--- src/rtl/mnist_test_sequencer.sv ---
// mnist_test_sequencer: on-chip self-test controller for the MNIST classifier.
// Walks the test-image ROM image by image, streams each image's bytes into the
// classifier, samples the predicted digit a fixed latency after the last byte
// and tallies matches against the expected label (image index mod 10).
//
// Ports:
//   clk, rst          clock, asynchronous active-high reset
//   start_i           begin a run (honoured only in IDLE or DONE)
//   abort_i           return to IDLE next cycle, counters kept
//   stop_on_fail_i    end the run on the first mismatch
//   pause_i           hold between images while high
//   rom_addr_o        {image_index, byte_index} into the test-image ROM
//   rom_data_i        synchronous ROM data, one cycle after rom_addr_o
//   pix_data_o        ROM byte forwarded to the classifier (zero when invalid)
//   pix_valid_o       pix_data_o holds a requested byte
//   res_index_i       classifier predicted digit
//   image_index_o     image under test
//   expected_o        label of image_index_o
//   pass_count_o      matching images this run
//   fail_count_o      mismatching images this run
//   first_fail_o      index of the first mismatching image
//   busy_o, done_o    run in progress / run complete
//   failed_o          at least one mismatch this run
module mnist_test_sequencer #(
  parameter int unsigned IMAGE_COUNT     = 480,
  parameter int unsigned BYTES_PER_IMAGE = 32,
  parameter int unsigned RESULT_DELAY    = 4,
  localparam int unsigned IW = $clog2(IMAGE_COUNT),
  localparam int unsigned BW = $clog2(BYTES_PER_IMAGE),
  localparam int unsigned CW = IW + 1
) (
  input  logic          clk,
  input  logic          rst,
  input  logic          start_i,
  input  logic          abort_i,
  input  logic          stop_on_fail_i,
  input  logic          pause_i,
  output logic [IW+BW-1:0] rom_addr_o,
  input  logic [7:0]    rom_data_i,
  output logic [7:0]    pix_data_o,
  output logic          pix_valid_o,
  input  logic [3:0]    res_index_i,
  output logic [IW-1:0] image_index_o,
  output logic [3:0]    expected_o,
  output logic [CW-1:0] pass_count_o,
  output logic [CW-1:0] fail_count_o,
  output logic [IW-1:0] first_fail_o,
  output logic          busy_o,
  output logic          done_o,
  output logic          failed_o
);

  localparam int unsigned WW = $clog2(RESULT_DELAY + 1);

  typedef enum logic [2:0] {
    S_IDLE, S_FETCH, S_WAIT, S_CHECK, S_NEXT, S_DONE
  } state_e;

  state_e        state_q, state_d;
  logic [BW-1:0] byte_q, byte_d;
  logic [IW-1:0] image_q, image_d;
  logic [IW-1:0] first_fail_q, first_fail_d;
  logic [3:0]    expected_q, expected_d;
  logic [CW-1:0] pass_q, pass_d;
  logic [CW-1:0] fail_q, fail_d;
  logic [WW-1:0] wait_q, wait_d;
  logic          pix_valid_q, pix_valid_d;
  logic          busy_q, busy_d;
  logic          done_q, done_d;
  logic          failed_q, failed_d;

  logic last_byte;
  logic last_image;
  logic match;

  assign last_byte  = (byte_q == BW'(BYTES_PER_IMAGE - 1));
  assign last_image = (image_q == IW'(IMAGE_COUNT - 1));
  // Labels are 0..9, so predictions 10..15 can never match.
  assign match      = (res_index_i == expected_q);

  // State register
  always_ff @(posedge clk or posedge rst) begin
    if (rst) state_q <= S_IDLE;
    else     state_q <= state_d;
  end

  // Next-state logic
  always_comb begin
    state_d = state_q;
    if (abort_i) begin
      state_d = S_IDLE;
    end else begin
      unique case (state_q)
        S_IDLE, S_DONE: if (start_i) state_d = S_FETCH;
        S_FETCH:        if (last_byte) state_d = S_WAIT;
        S_WAIT:         if (wait_q == WW'(1)) state_d = S_CHECK;
        S_CHECK: begin
          if (!match && stop_on_fail_i) state_d = S_DONE;
          else if (last_image)          state_d = S_DONE;
          else                          state_d = S_NEXT;
        end
        S_NEXT:         if (!pause_i) state_d = S_FETCH;
        default:        state_d = S_IDLE;
      endcase
    end
  end

  // Datapath and registered-output next values
  always_comb begin
    byte_d       = byte_q;
    image_d      = image_q;
    first_fail_d = first_fail_q;
    expected_d   = expected_q;
    pass_d       = pass_q;
    fail_d       = fail_q;
    wait_d       = wait_q;
    // A byte whose address went out in the abort cycle is dropped.
    pix_valid_d  = (state_q == S_FETCH) && !abort_i;

    if (!abort_i) begin
      unique case (state_q)
        S_IDLE, S_DONE: begin
          if (start_i) begin
            byte_d       = '0;
            image_d      = '0;
            first_fail_d = '0;
            expected_d   = '0;
            pass_d       = '0;
            fail_d       = '0;
          end
        end
        S_FETCH: begin
          // Byte index stays on the last byte so the address is quiet in WAIT.
          if (last_byte) wait_d = WW'(RESULT_DELAY);
          else           byte_d = byte_q + BW'(1);
        end
        S_WAIT: wait_d = wait_q - WW'(1);
        S_CHECK: begin
          if (match) begin
            if (pass_q != CW'(IMAGE_COUNT)) pass_d = pass_q + CW'(1);
          end else begin
            if (fail_q != CW'(IMAGE_COUNT)) fail_d = fail_q + CW'(1);
            if (fail_q == '0) first_fail_d = image_q;
          end
        end
        S_NEXT: begin
          // Advance only when leaving, so a held pause advances exactly once.
          if (!pause_i) begin
            image_d    = image_q + IW'(1);
            expected_d = (expected_q == 4'd9) ? 4'd0 : expected_q + 4'd1;
            byte_d     = '0;
          end
        end
        default: ;
      endcase
    end

    busy_d   = (state_d == S_FETCH) || (state_d == S_WAIT) ||
               (state_d == S_CHECK) || (state_d == S_NEXT);
    done_d   = (state_d == S_DONE);
    failed_d = (fail_d != '0);
  end

  // Datapath registers
  always_ff @(posedge clk or posedge rst) begin
    if (rst) begin
      byte_q       <= '0;
      image_q      <= '0;
      first_fail_q <= '0;
      expected_q   <= '0;
      pass_q       <= '0;
      fail_q       <= '0;
      wait_q       <= '0;
      pix_valid_q  <= 1'b0;
      busy_q       <= 1'b0;
      done_q       <= 1'b0;
      failed_q     <= 1'b0;
    end else begin
      byte_q       <= byte_d;
      image_q      <= image_d;
      first_fail_q <= first_fail_d;
      expected_q   <= expected_d;
      pass_q       <= pass_d;
      fail_q       <= fail_d;
      wait_q       <= wait_d;
      pix_valid_q  <= pix_valid_d;
      busy_q       <= busy_d;
      done_q       <= done_d;
      failed_q     <= failed_d;
    end
  end

  assign rom_addr_o    = {image_q, byte_q};
  assign pix_data_o    = pix_valid_q ? rom_data_i : 8'h00;
  assign pix_valid_o   = pix_valid_q;
  assign image_index_o = image_q;
  assign expected_o    = expected_q;
  assign pass_count_o  = pass_q;
  assign fail_count_o  = fail_q;
  assign first_fail_o  = first_fail_q;
  assign busy_o        = busy_q;
  assign done_o        = done_q;
  assign failed_o      = failed_q;

endmodule

--- config.mk ---
export PLATFORM = ihp-sg13g2
export DESIGN_NAME = mnist_test_sequencer
export DESIGN_NICKNAME = d
export VERILOG_FILES = /design/src/rtl/mnist_test_sequencer.sv
export SDC_FILE = /design/constraint.sdc
export NUM_CORES = 1
export LEC_CHECK = 0
export ABC_AREA = 0
export CAP_MARGIN = 20
export CORE_MARGIN = 22
export CORE_UTILIZATION = 40
export DETAILED_ROUTE_END_ITERATION = 16
export DONT_BUFFER_PORTS = 1
export MAX_ROUTING_LAYER = Metal4
export PLACE_DENSITY = 0.6
export SLEW_MARGIN = 20
export SYNTH_ARGS = -nofsm -noshare
export SYNTH_HDL_FRONTEND = slang
export SYNTH_SLANG_ARGS = --single-unit
--- constraint.sdc ---
create_clock -name clk -period 2.9 [get_ports clk]
set_input_delay 0.29 -clock clk [delete_from_list [all_inputs] [get_ports clk]]
set_output_delay 0.29 -clock clk [all_outputs]
set_load 0.1 [all_outputs]
# Word level (Yosys, flattened, before mapping)

Cells that the tools add are included.

Add/sub/neg operators: 6
Equality and inequality tests: 25
Multiplexer cells: 34
Bitwise gates (word level): 1
Reduce and logical (&&, ||, !) cells: 20

Operators with widths:

| operator              | number |
|---|---|
| $mux 10               | 7 |
| $pmux 10 s2           | 2 |
| $mux 9                | 4 |
| $pmux 9 s2            | 2 |
| $add 10x1->10 const B | 2 |
| $ne 10x9->1 const B   | 2 |
| $mux 3                | 6 |
| $ne 2x2->1 const B    | 8 |
| $mux 5                | 3 |
| $pmux 3 s5            | 1 |
| $pmux 5 s3            | 1 |
| $reduce_and 5->1      | 3 |
| $eq 3x2->1 const B    | 4 |
| $eq 3x3->1 const B    | 4 |
| $mux 4                | 3 |
| $logic_not 10->1      | 1 |
| $reduce_bool 10->1    | 1 |
| $add 9x1->9 const B   | 1 |
| $eq 3x1->1 const B    | 3 |
| $eq 9x9->1 const B    | 1 |
| $mux 8                | 1 |
| $pmux 4 s2            | 1 |
| $pmux 3 s2            | 1 |
| $reduce_bool 2->1     | 3 |
| other kinds (16)      | 21 |

Bits in registers: 57
Input port bits: 18
Output and inout port bits: 68
Word-level logic and storage cells: 98

# Depth between registers and ports, before layout

Gate-level depths: netlist (run 1).

Depth after elaboration: 10
Mapped depth: 10
Depth with buffers taken out: 7

# Least setup slack after synthesis (run 1)

No wires, ideal clock.

Kind: flip-flop to flip-flop
Start: reg expected_q[1] (netlist: expected_o[1])
End: reg pass_q[8] (netlist: pass_count_o[8])
Setup time: 0.124 ns
Data arrival time: 1.626 ns
Data required time: 2.776 ns
Slack: 1.150 ns
Cell stages (with the launch flop): 9
Path buffers: 1
Period minus slack after synthesis: 1.750 ns
Cells stage by stage: dfrbpq_1 -> xnor2_1 -> and4_1 -> buf_4 -> a21oi_1 -> nor4_2 -> nand4_1 -> xor2_1 -> nor2_1

Word-level cells in the longest chain between the ends: 3

Ends and longest elaborated chain:

| item                              | RTL line | RTL |
|---|---|---|
| start, declared                   | 63       | `logic [3:0] expected_q, expected_d;` |
| start signal, assigned            | 182      | `expected_q <= expected_d;` |
| $eq 4x4->1                        | 79       | `assign match = (res_index_i == expected_q);` |
| $ne 2x2->1 (no source line)       | -        |  |
| $reduce_and 5->1 (no source line) | -        |  |
| end signal, assigned              | 183      | `pass_q <= pass_d;` |
| end, declared                     | 64       | `logic [CW-1:0] pass_q, pass_d;` |

No other way between the ends.
A chain may end at the register's enable or synchronous reset.

# Final worst setup path (run 1)

Start: reg expected_q[0] (netlist: expected_o[0])
End: reg first_fail_q[3] (netlist: first_fail_o[3])

Word-level cells in the longest chain between the ends: 3

Ends and longest elaborated chain:

| item                              | RTL line | RTL |
|---|---|---|
| $eq 4x4->1                        | 79       |  |
| $ne 2x2->1 (no source line)       | -        |  |
| $reduce_and 5->1 (no source line) | -        |  |
| end signal, assigned              | 181      | `first_fail_q <= first_fail_d;` |
| end, declared                     | 62       | `logic [IW-1:0] first_fail_q, first_fail_d;` |

No other way between the ends.

==> summary.txt, run 1 <==
Run status
  – Status: complete, but fails checks
  – Failing checks: fanout limit

Floorplanning
  – Initial Util: about two fifths
  – Die span in x: roughly 160 µm
  – Die area: approximately 27000 µm²
  – Core ar.: around 14000 µm²
  – Number of placed I/O pins: 86
  – Well Taps: 0
  – Row count: 31
  – Die H: ~160 µm

Finish
  – Area growth syn-to-layout: 7.60%
  – FF/Latch Area: 2790 µm²
  – Share of post-route cells with drive strength above 1: under 10%
  – Nets: approximately 400
  – Filler cell count: about 840
  – Multi-input logic area: about 2600 µm²
  – Core Util, Final: a little over two fifths
  – N_diodes: 0

Power and ir drop
  – Power Dens Cells: ~320 nW/µm²
  – Peak supply drop: between 3000 and 4000 µV
  – Static leakage: a little over 0.5 µW

Critical path
  – Crit path to: first_fail_o[3]
  – CP Launch Type: flop
  – Crit path max fanout: 8
  – Critical Path AT: approximately 2000 ps
  – Crit path launch: expected_o[0]
  – Reg2Reg Setup Slack: 1100 ps
  – Nature of the critical path endpoint: flop
  – Reg2reg path depth: 8
  – CP Class: flop to flop
  – Worst Path Required: ~3100 ps
  – Reg2Reg Launch Point: expected_o[0]
  – RR Endpoint: first_fail_o[3]

STA
  – Worst Tran Pin Value: 917 ps
  – Final Hold Viols: 0
  – Pins over their slew limit: 0
  – RSZ-0062 raised after global routing: no
  – Crit path time final: 1800 ps
  – Final setup fails: 0
  – Max-fanout violation count: 1
  – Worst slew margin relative to its limit: 63.4%
  – Tcrit/Tclk final: 62.0%
  – Worst Skew: 7.12 ps
  – F_max: 556 MHz
  – Setup TNS: 0 ps

Routing
  – Routed length per placed instance: a little under 30 µm
  – DRT iter0 DRCs: roughly 120
  – Antenna Nets Post-Route: 0
  – Pre-antenna DRT Iters: 4
  – Via count: ~2500
  – Routed Wire Length: 11400 µm
  – # DRC: 0
  – Vias per Instance: approximately 6.5

Clock tree
  – Clock latency at the later pin of the worst-skew pair: roughly 340 ps
  – Post-CTS Setup Inserts: 0
  – Clock transition at the registers of the reported paths: about 30 ps
  – Num CTS Buffers: 17
  – CTS root buf: buf_4
  – Total number of H-tree levels: 4
  – CTS max path bufs: 2
  – Clock Sinks: 57
  – CTS tree: built

Global routing
  – GR Layer Usage Metal3: a little over a tenth
  – Initial antenna violation count: 0
  – Grt total ovfl: 0
  – Global-route wire length before repair: 17600 µm
  – Metal2 GRT Util: approximately 14%
  – Largest net degree at the start of global routing: 20
  – Metal4 GRT Util: 0%
  – Grt peak-use layer: Metal2
  – Total track usage: 8.41%
  – Vias in the first global route: between 2000 and 3000

Synth
  – Post-synth top area share: between 40% and 50%
  – Mapped cell area: around 5700 µm²
  – Synth warn: 1
  – Area leader, netlist: dfrbpq_1
  – Main area contributors after synthesis: dfrbpq_1 49%, nor2_1 5.2%, o21ai_1 4.6%
  – Yosys reg bits: between 50 and 60
  – Gate Count Post-Synth: about 350
  – Net Count, Synth: 372
  – Number of distinct library cells after synthesis: 33
  – Register area share after synthesis: about half
  – Syn avg cell area: 16.2 µm²

Job
  – Max cap viols: 0

Placement
  – GPL Wtd Cong: ~0.76
  – Number of I/O port buffers: 0
  – DP HPWL: between 8000 and 9000 µm

Worst hold path
  – HP Class: primary input to flop
[what timing repair did]
item,4_1_cts,5_1_grt
hold buffers,0,1
gates resized for setup,0,0
endpoints found under the hold margin,0,1
[state kept, by name, indices dropped and copies added (netlist names)]
| register | flops |
|---|---|
| busy_o | 1 |
| byte_q | 5 |
| done_o | 1 |
| expected_o | 4 |
| fail_count_o | 10 |
| failed_o | 1 |
| first_fail_o | 9 |
| image_index_o | 9 |
| pass_count_o | 10 |
| pix_valid_o | 1 |
| state_q | 3 |
| wait_q | 3 |
[layout by cell type (no fill, tap or decap), drive strengths merged]
cell | netlist | routed
nor2b | 3 | 3
nand3b | 4 | 4
nor4 | 9 | 9
mux2 | 4 | 4
a21o | 8 | 8
nor3 | 12 | 12
nand4 | 8 | 8
or4 | 5 | 5
xor2 | 9 | 9
nand2b | 9 | 9
dfrbpq | 57 | 57
or3 | 6 | 6
a22oi | 3 | 3
a221oi | 1 | 1
dlygate4sd3 | 0 | 1
o21ai | 29 | 29
buf | 23 | 50
nand3 | 22 | 22
nand2 | 36 | 36
inv | 13 | 20
and3 | 3 | 3
or2 | 4 | 4
xnor2 | 14 | 14
nor2 | 44 | 44
and2 | 11 | 11
and4 | 5 | 5
a21oi | 12 | 12
[routing by layer]
| metal | share of wire [%] | routed length [µm] |
|---|---|---|
| Metal5 | 0 | 0 |
| Metal2 | 48 | 5520 |
| Metal4 | 1.5 | 166 |
| Metal3 | 50 | 5740 |
[kinds of logic (layout without fill, tap and decap cells)]
family | Yosys count | count (layout) | synth area share (%)
multiplexers | 4 | 4 | 1.27
buffers and inverters | 36 | 71 | 5.61
flip-flops | 57 | 57 | 48.8
AND/OR/NAND/NOR | 181 | 181 | 29.4
XOR/XNOR | 23 | 23 | 5.83
AO/OA/AOI/OAI | 53 | 53 | 9.09
[cell usage after synthesis (all sizes together)]
library cell  number
a21o               8
a21oi             12
a221oi             1
a22oi              3
and2              11
and3               3
and4               5
buf               23
dfrbpq            57
inv               13
mux2               4
nand2             36
nand2b             9
nand3             22
nand3b             4
nand4              8
nor2              44
nor2b              3
nor3              12
nor4               9
o21ai             29
or2                4
or3                6
or4                5
xnor2             14
xor2               9
[through the flow]
step / std cells / worst slack [ps] / hold slack (ps) / total power (µW) / instance area [µm²]
2_1_floorplan: 354 / 1150 / 302 / 1290 / 5730
3_3_place_gp: 364 / 1140 / 319 / 1300 / 5720
3_5_place_dp: 364 / 1050 / 318 / 1300 / 5720
4_1_cts: 388 / 1100 / 14.4 / 1960 / 6150
5_1_grt: 389 / 901 / 0.834 / 2010 / 6160
6_report: 389 / 1100 / 10.6 / 1960 / 6160
[report_power, final]
group	internal (µW)	total, µW	switching, µW
Clock	423	663	240
Combinational	32.8	91.0	58.2
Sequential	1100	1200	105
[final cells by class]
class | instances | share of cell area (%)
clock inverters | 7 | 0.618
clock buffers | 17 | 6.36
flip-flops and latches | 57 | 45.3
multi-input cells | 261 | 42.4
inverters | 13 | 1.15
repair buffers | 34 | 4.15
[worst max-delay path, cell delays in order (launching register included)]
cell and delay, ps:
dfrbpq_1 200, xnor2_1 110, nand4_1 430, and4_1 180
o21ai_1 230, buf_1 190, buf_1 170, nand2_1 90
o21ai_1 60
[worst min-delay path by stage]
stage,endpoint,start,depth (start not counted)
3_3_place_gp,wait_q[2],wait_q[2],2
5_1_grt,state_q[2],abort_i,1
2_1_floorplan,wait_q[1],wait_q[1],2
6_report,state_q[2],abort_i,1
3_5_place_dp,wait_q[2],wait_q[2],2
4_1_cts,state_q[2],abort_i,1
(Power assumes the default switching activity.)
==> run 2, diff against run 1 <==
==> constraint.sdc (replaced) <==
create_clock -name clk -period 1.7 [get_ports clk]
set_input_delay 0.17 -clock clk [delete_from_list [all_inputs] [get_ports clk]]
set_output_delay 0.17 -clock clk [all_outputs]
set_load 0.1 [all_outputs]
==> run 2 against run 1 <==
Against the previous run:
- the flow still finishes with violations (fanout limit)
- clock skew fell by 0.79 ps
- first-iteration DRC count grew 13%
- setup slack worse by 970 ps
- via count rose by 5.8%
- wire length increased by 6.0%
- clock-buffer cell count is 8 higher
- die area did not move
- sequential power increased by 58%
- non-clock buffer count grew 38
- largest cell class unchanged
- highest routed layer unchanged
==> summary.txt, run 2 (synthesis gave the netlist of run 1 again) <==
Run status
  – Status: complete, but fails checks (unchanged)
  – Failing checks: fanout limit (unchanged)

Finish
  – Core Util, Final: 46.6% (was 44.0%)
  – Nets: 440 (was 402)
  – Share of post-route cells with drive strength above 1: 8.28% (was 6.43%)
  – N_diodes: 0 (unchanged)
  – Most frequent cells in the layout: 71 x buf_1, 53 x dfrbpq_1, 41 x nor2_1 (was 57 x dfrbpq_1, 41 x nor2_1, 36 x nand2_1)
  – Area growth syn-to-layout: 13.9% (was 7.60%)
  – Leading cell type in the layout, fill and taps excluded: buf_1 (was dfrbpq_1)
  – Filler cell count: 845 (was 842)

Floorplanning
  – Well Taps: 0 (unchanged)
  – Die area: 26800 µm² (unchanged)
  – Die H: 164 µm (unchanged)
  – Number of placed I/O pins: 86 (unchanged)
  – Core ar.: 14000 µm² (unchanged)
  – Die span in x: 164 µm (unchanged)
  – Initial Util: 40.9% (unchanged)
  – Row count: 31 (unchanged)

Critical path
  – Critical Path AT: 1780 ps (was 2000 ps)
  – Crit path max fanout: 8 (unchanged)
  – Nature of the critical path endpoint: flop (unchanged)
  – CP Class: flop to flop (unchanged)
  – Worst Path Required: 1920 ps (was 3110 ps)
  – CP Launch Type: flop (unchanged)

STA
  – Worst Skew: 6.33 ps (was 7.12 ps)
  – Setup TNS: 0 ps (unchanged)
  – Final setup fails: 0 (unchanged)
  – Final Hold Viols: 0 (unchanged)
  – Crit path time final: 1570 ps (was 1800 ps)
  – Max-fanout violation count: 1 (unchanged)
  – RSZ-0062 raised after global routing: no (unchanged)
  – Worst setup margin: 134 ps (was 1100 ps)
  – Pins over their slew limit: 0 (unchanged)
  – F_max: 639 MHz (was 556 MHz)
  – Tcrit/Tclk final: 92.1% (was 62.0%)
  – Worst Tran Pin Value: 914 ps (was 917 ps)
  – Worst slew margin relative to its limit: 63.6% (was 63.4%)
  – Worst hold slack: 23.7 ps (was 10.6 ps)

Global routing
  – Total track usage: 8.91% (was 8.41%)
  – Initial antenna violation count: 0 (unchanged)
  – Largest net degree at the start of global routing: 17 (was 20)
  – GR Layer Usage Metal3: 11.3% (was 10.5%)
  – Metal2 GRT Util: 14.7% (was 14.0%)
  – Grt total ovfl: 0 (unchanged)
  – Vias in the first global route: 2773 (was 2597)
  – Global-route wire length before repair: 18800 µm (was 17600 µm)
  – Metal4 GRT Util: 0.0173% (was 0%)
  – Grt peak-use layer: Metal2 (unchanged)

Placement
  – Pre-CTS setup slack: 141 ps (was 1050 ps)
  – Number of I/O port buffers: 0 (unchanged)
  – DP HPWL: 9460 µm (was 8860 µm)
  – GPL Wtd Cong: 0.801 (was 0.756)

Routing
  – Routed length per placed instance: 27.8 µm (was 29.4 µm)
  – # DRC: 0 (unchanged)
  – Vias per Instance: 6.13 (was 6.48)
  – Antenna Nets Post-Route: 0 (unchanged)
  – Via count: 2666 (was 2520)
  – Pre-antenna DRT Iters: 4 (unchanged)
  – DRT iter0 DRCs: 131 (was 116)
  – Routed Wire Length: 12100 µm (was 11400 µm)

Clock tree
  – Clock latency at the later pin of the worst-skew pair: 340 ps (about the same)
  – CTS tree: built (unchanged)
  – CTS root buf: buf_4 (unchanged)
  – Post-CTS sizing: 0 (unchanged)
  – CTS max path bufs: 2 (unchanged)
  – Num CTS Buffers: 17 (unchanged)
  – Total number of H-tree levels: 4 (unchanged)
  – Clock Sinks: 57 (unchanged)
  – Clock transition at the registers of the reported paths: 30 ps (about the same)

Power and ir drop
  – Static leakage: 0.495 µW (was 0.519 µW)
  – Tot Pwr: 3430 µW (was 1960 µW)
  – Power Dens Cells: 526 nW/µm² (was 318 nW/µm²)
  – Peak supply drop: 4910 µV (was 3080 µV)

Job
  – Max cap viols: 0 (unchanged)

Worst hold path
  – HP Class: primary input to flop (unchanged)
==> run 2: cell count changes in the layout (fill, tap and decap cells not counted) <==
cell and delta:
buf_1 +38, dlygate4sd3_1 +1, dfrbpq_2 +4, buf_2 +7, dfrbpq_1 -4
==> run 2: routing by layer <==
layer,up-vias,routed length (µm)
Metal1,1409,-
Metal2,1227,5970
Metal3,30,6010
Metal4,0,122
Metal5,-,0
==> run 2: area by class of cell <==
type / count / area, µm² / share of cell area (%)
clock buffers: 25 / 450 / 6.90
clock inverters: 7 / 38.1 / 0.584
inverters: 13 / 70.8 / 1.08
multi-input cells: 261 / 2610 / 40.0
flip-flops and latches: 57 / 2800 / 42.9
repair buffers: 72 / 553 / 8.48
==> run 2: critical path: stages, from the launching register on <==
cell and delay, ps:
dfrbpq_1 200, buf_1 170, nand2b_1 150, nor2_2 180
nand2_1 100, a221oi_1 150, o21ai_1 100, or4_1 220
or4_1 180
==> run 2: metrics by stage <==
step | instances | area [µm²]
after floorplan | 354 | 5730
after global placement | 398 | 5980
after detailed placement | 398 | 5980
after CTS | 432 | 6500
after global routing | 435 | 6520
final | 435 | 6520
==> run 2: what timing repair did <==
action,CTS,global route
hold buffers,2,0
setup buffers,0,3
setup endpoints to repair,0,1
hold endpoints to repair,8,0
==> run 2: power by group <==
| group | switching (µW) | internal [µW] |
|---|---|---|
| Sequential | 25.1 | 1880 |
| Combinational | 261 | 72.1 |
| Clock | 424 | 773 |
| Total | 710 | 2720 |
==> run 2: path summary, 6_finish.rpt <==
| check | from | end | slack [ps] | cells past startpoint |
|---|---|---|---|---|
| worst max-delay path | state_q[1] | failed_o | 130 | 8 |
| worst min-delay path | abort_i | fail_count_o[1] | 20 | 2 |
| worst max register to register | state_q[1] | failed_o | 130 | 8 |
| worst min register to register | wait_q[1] | wait_q[1] | 340 | 2 |
| max in group asynchronous | rst | busy_o | 1160 | 3 |
| min in group asynchronous | rst | expected_o[1] | 30 | 1 |
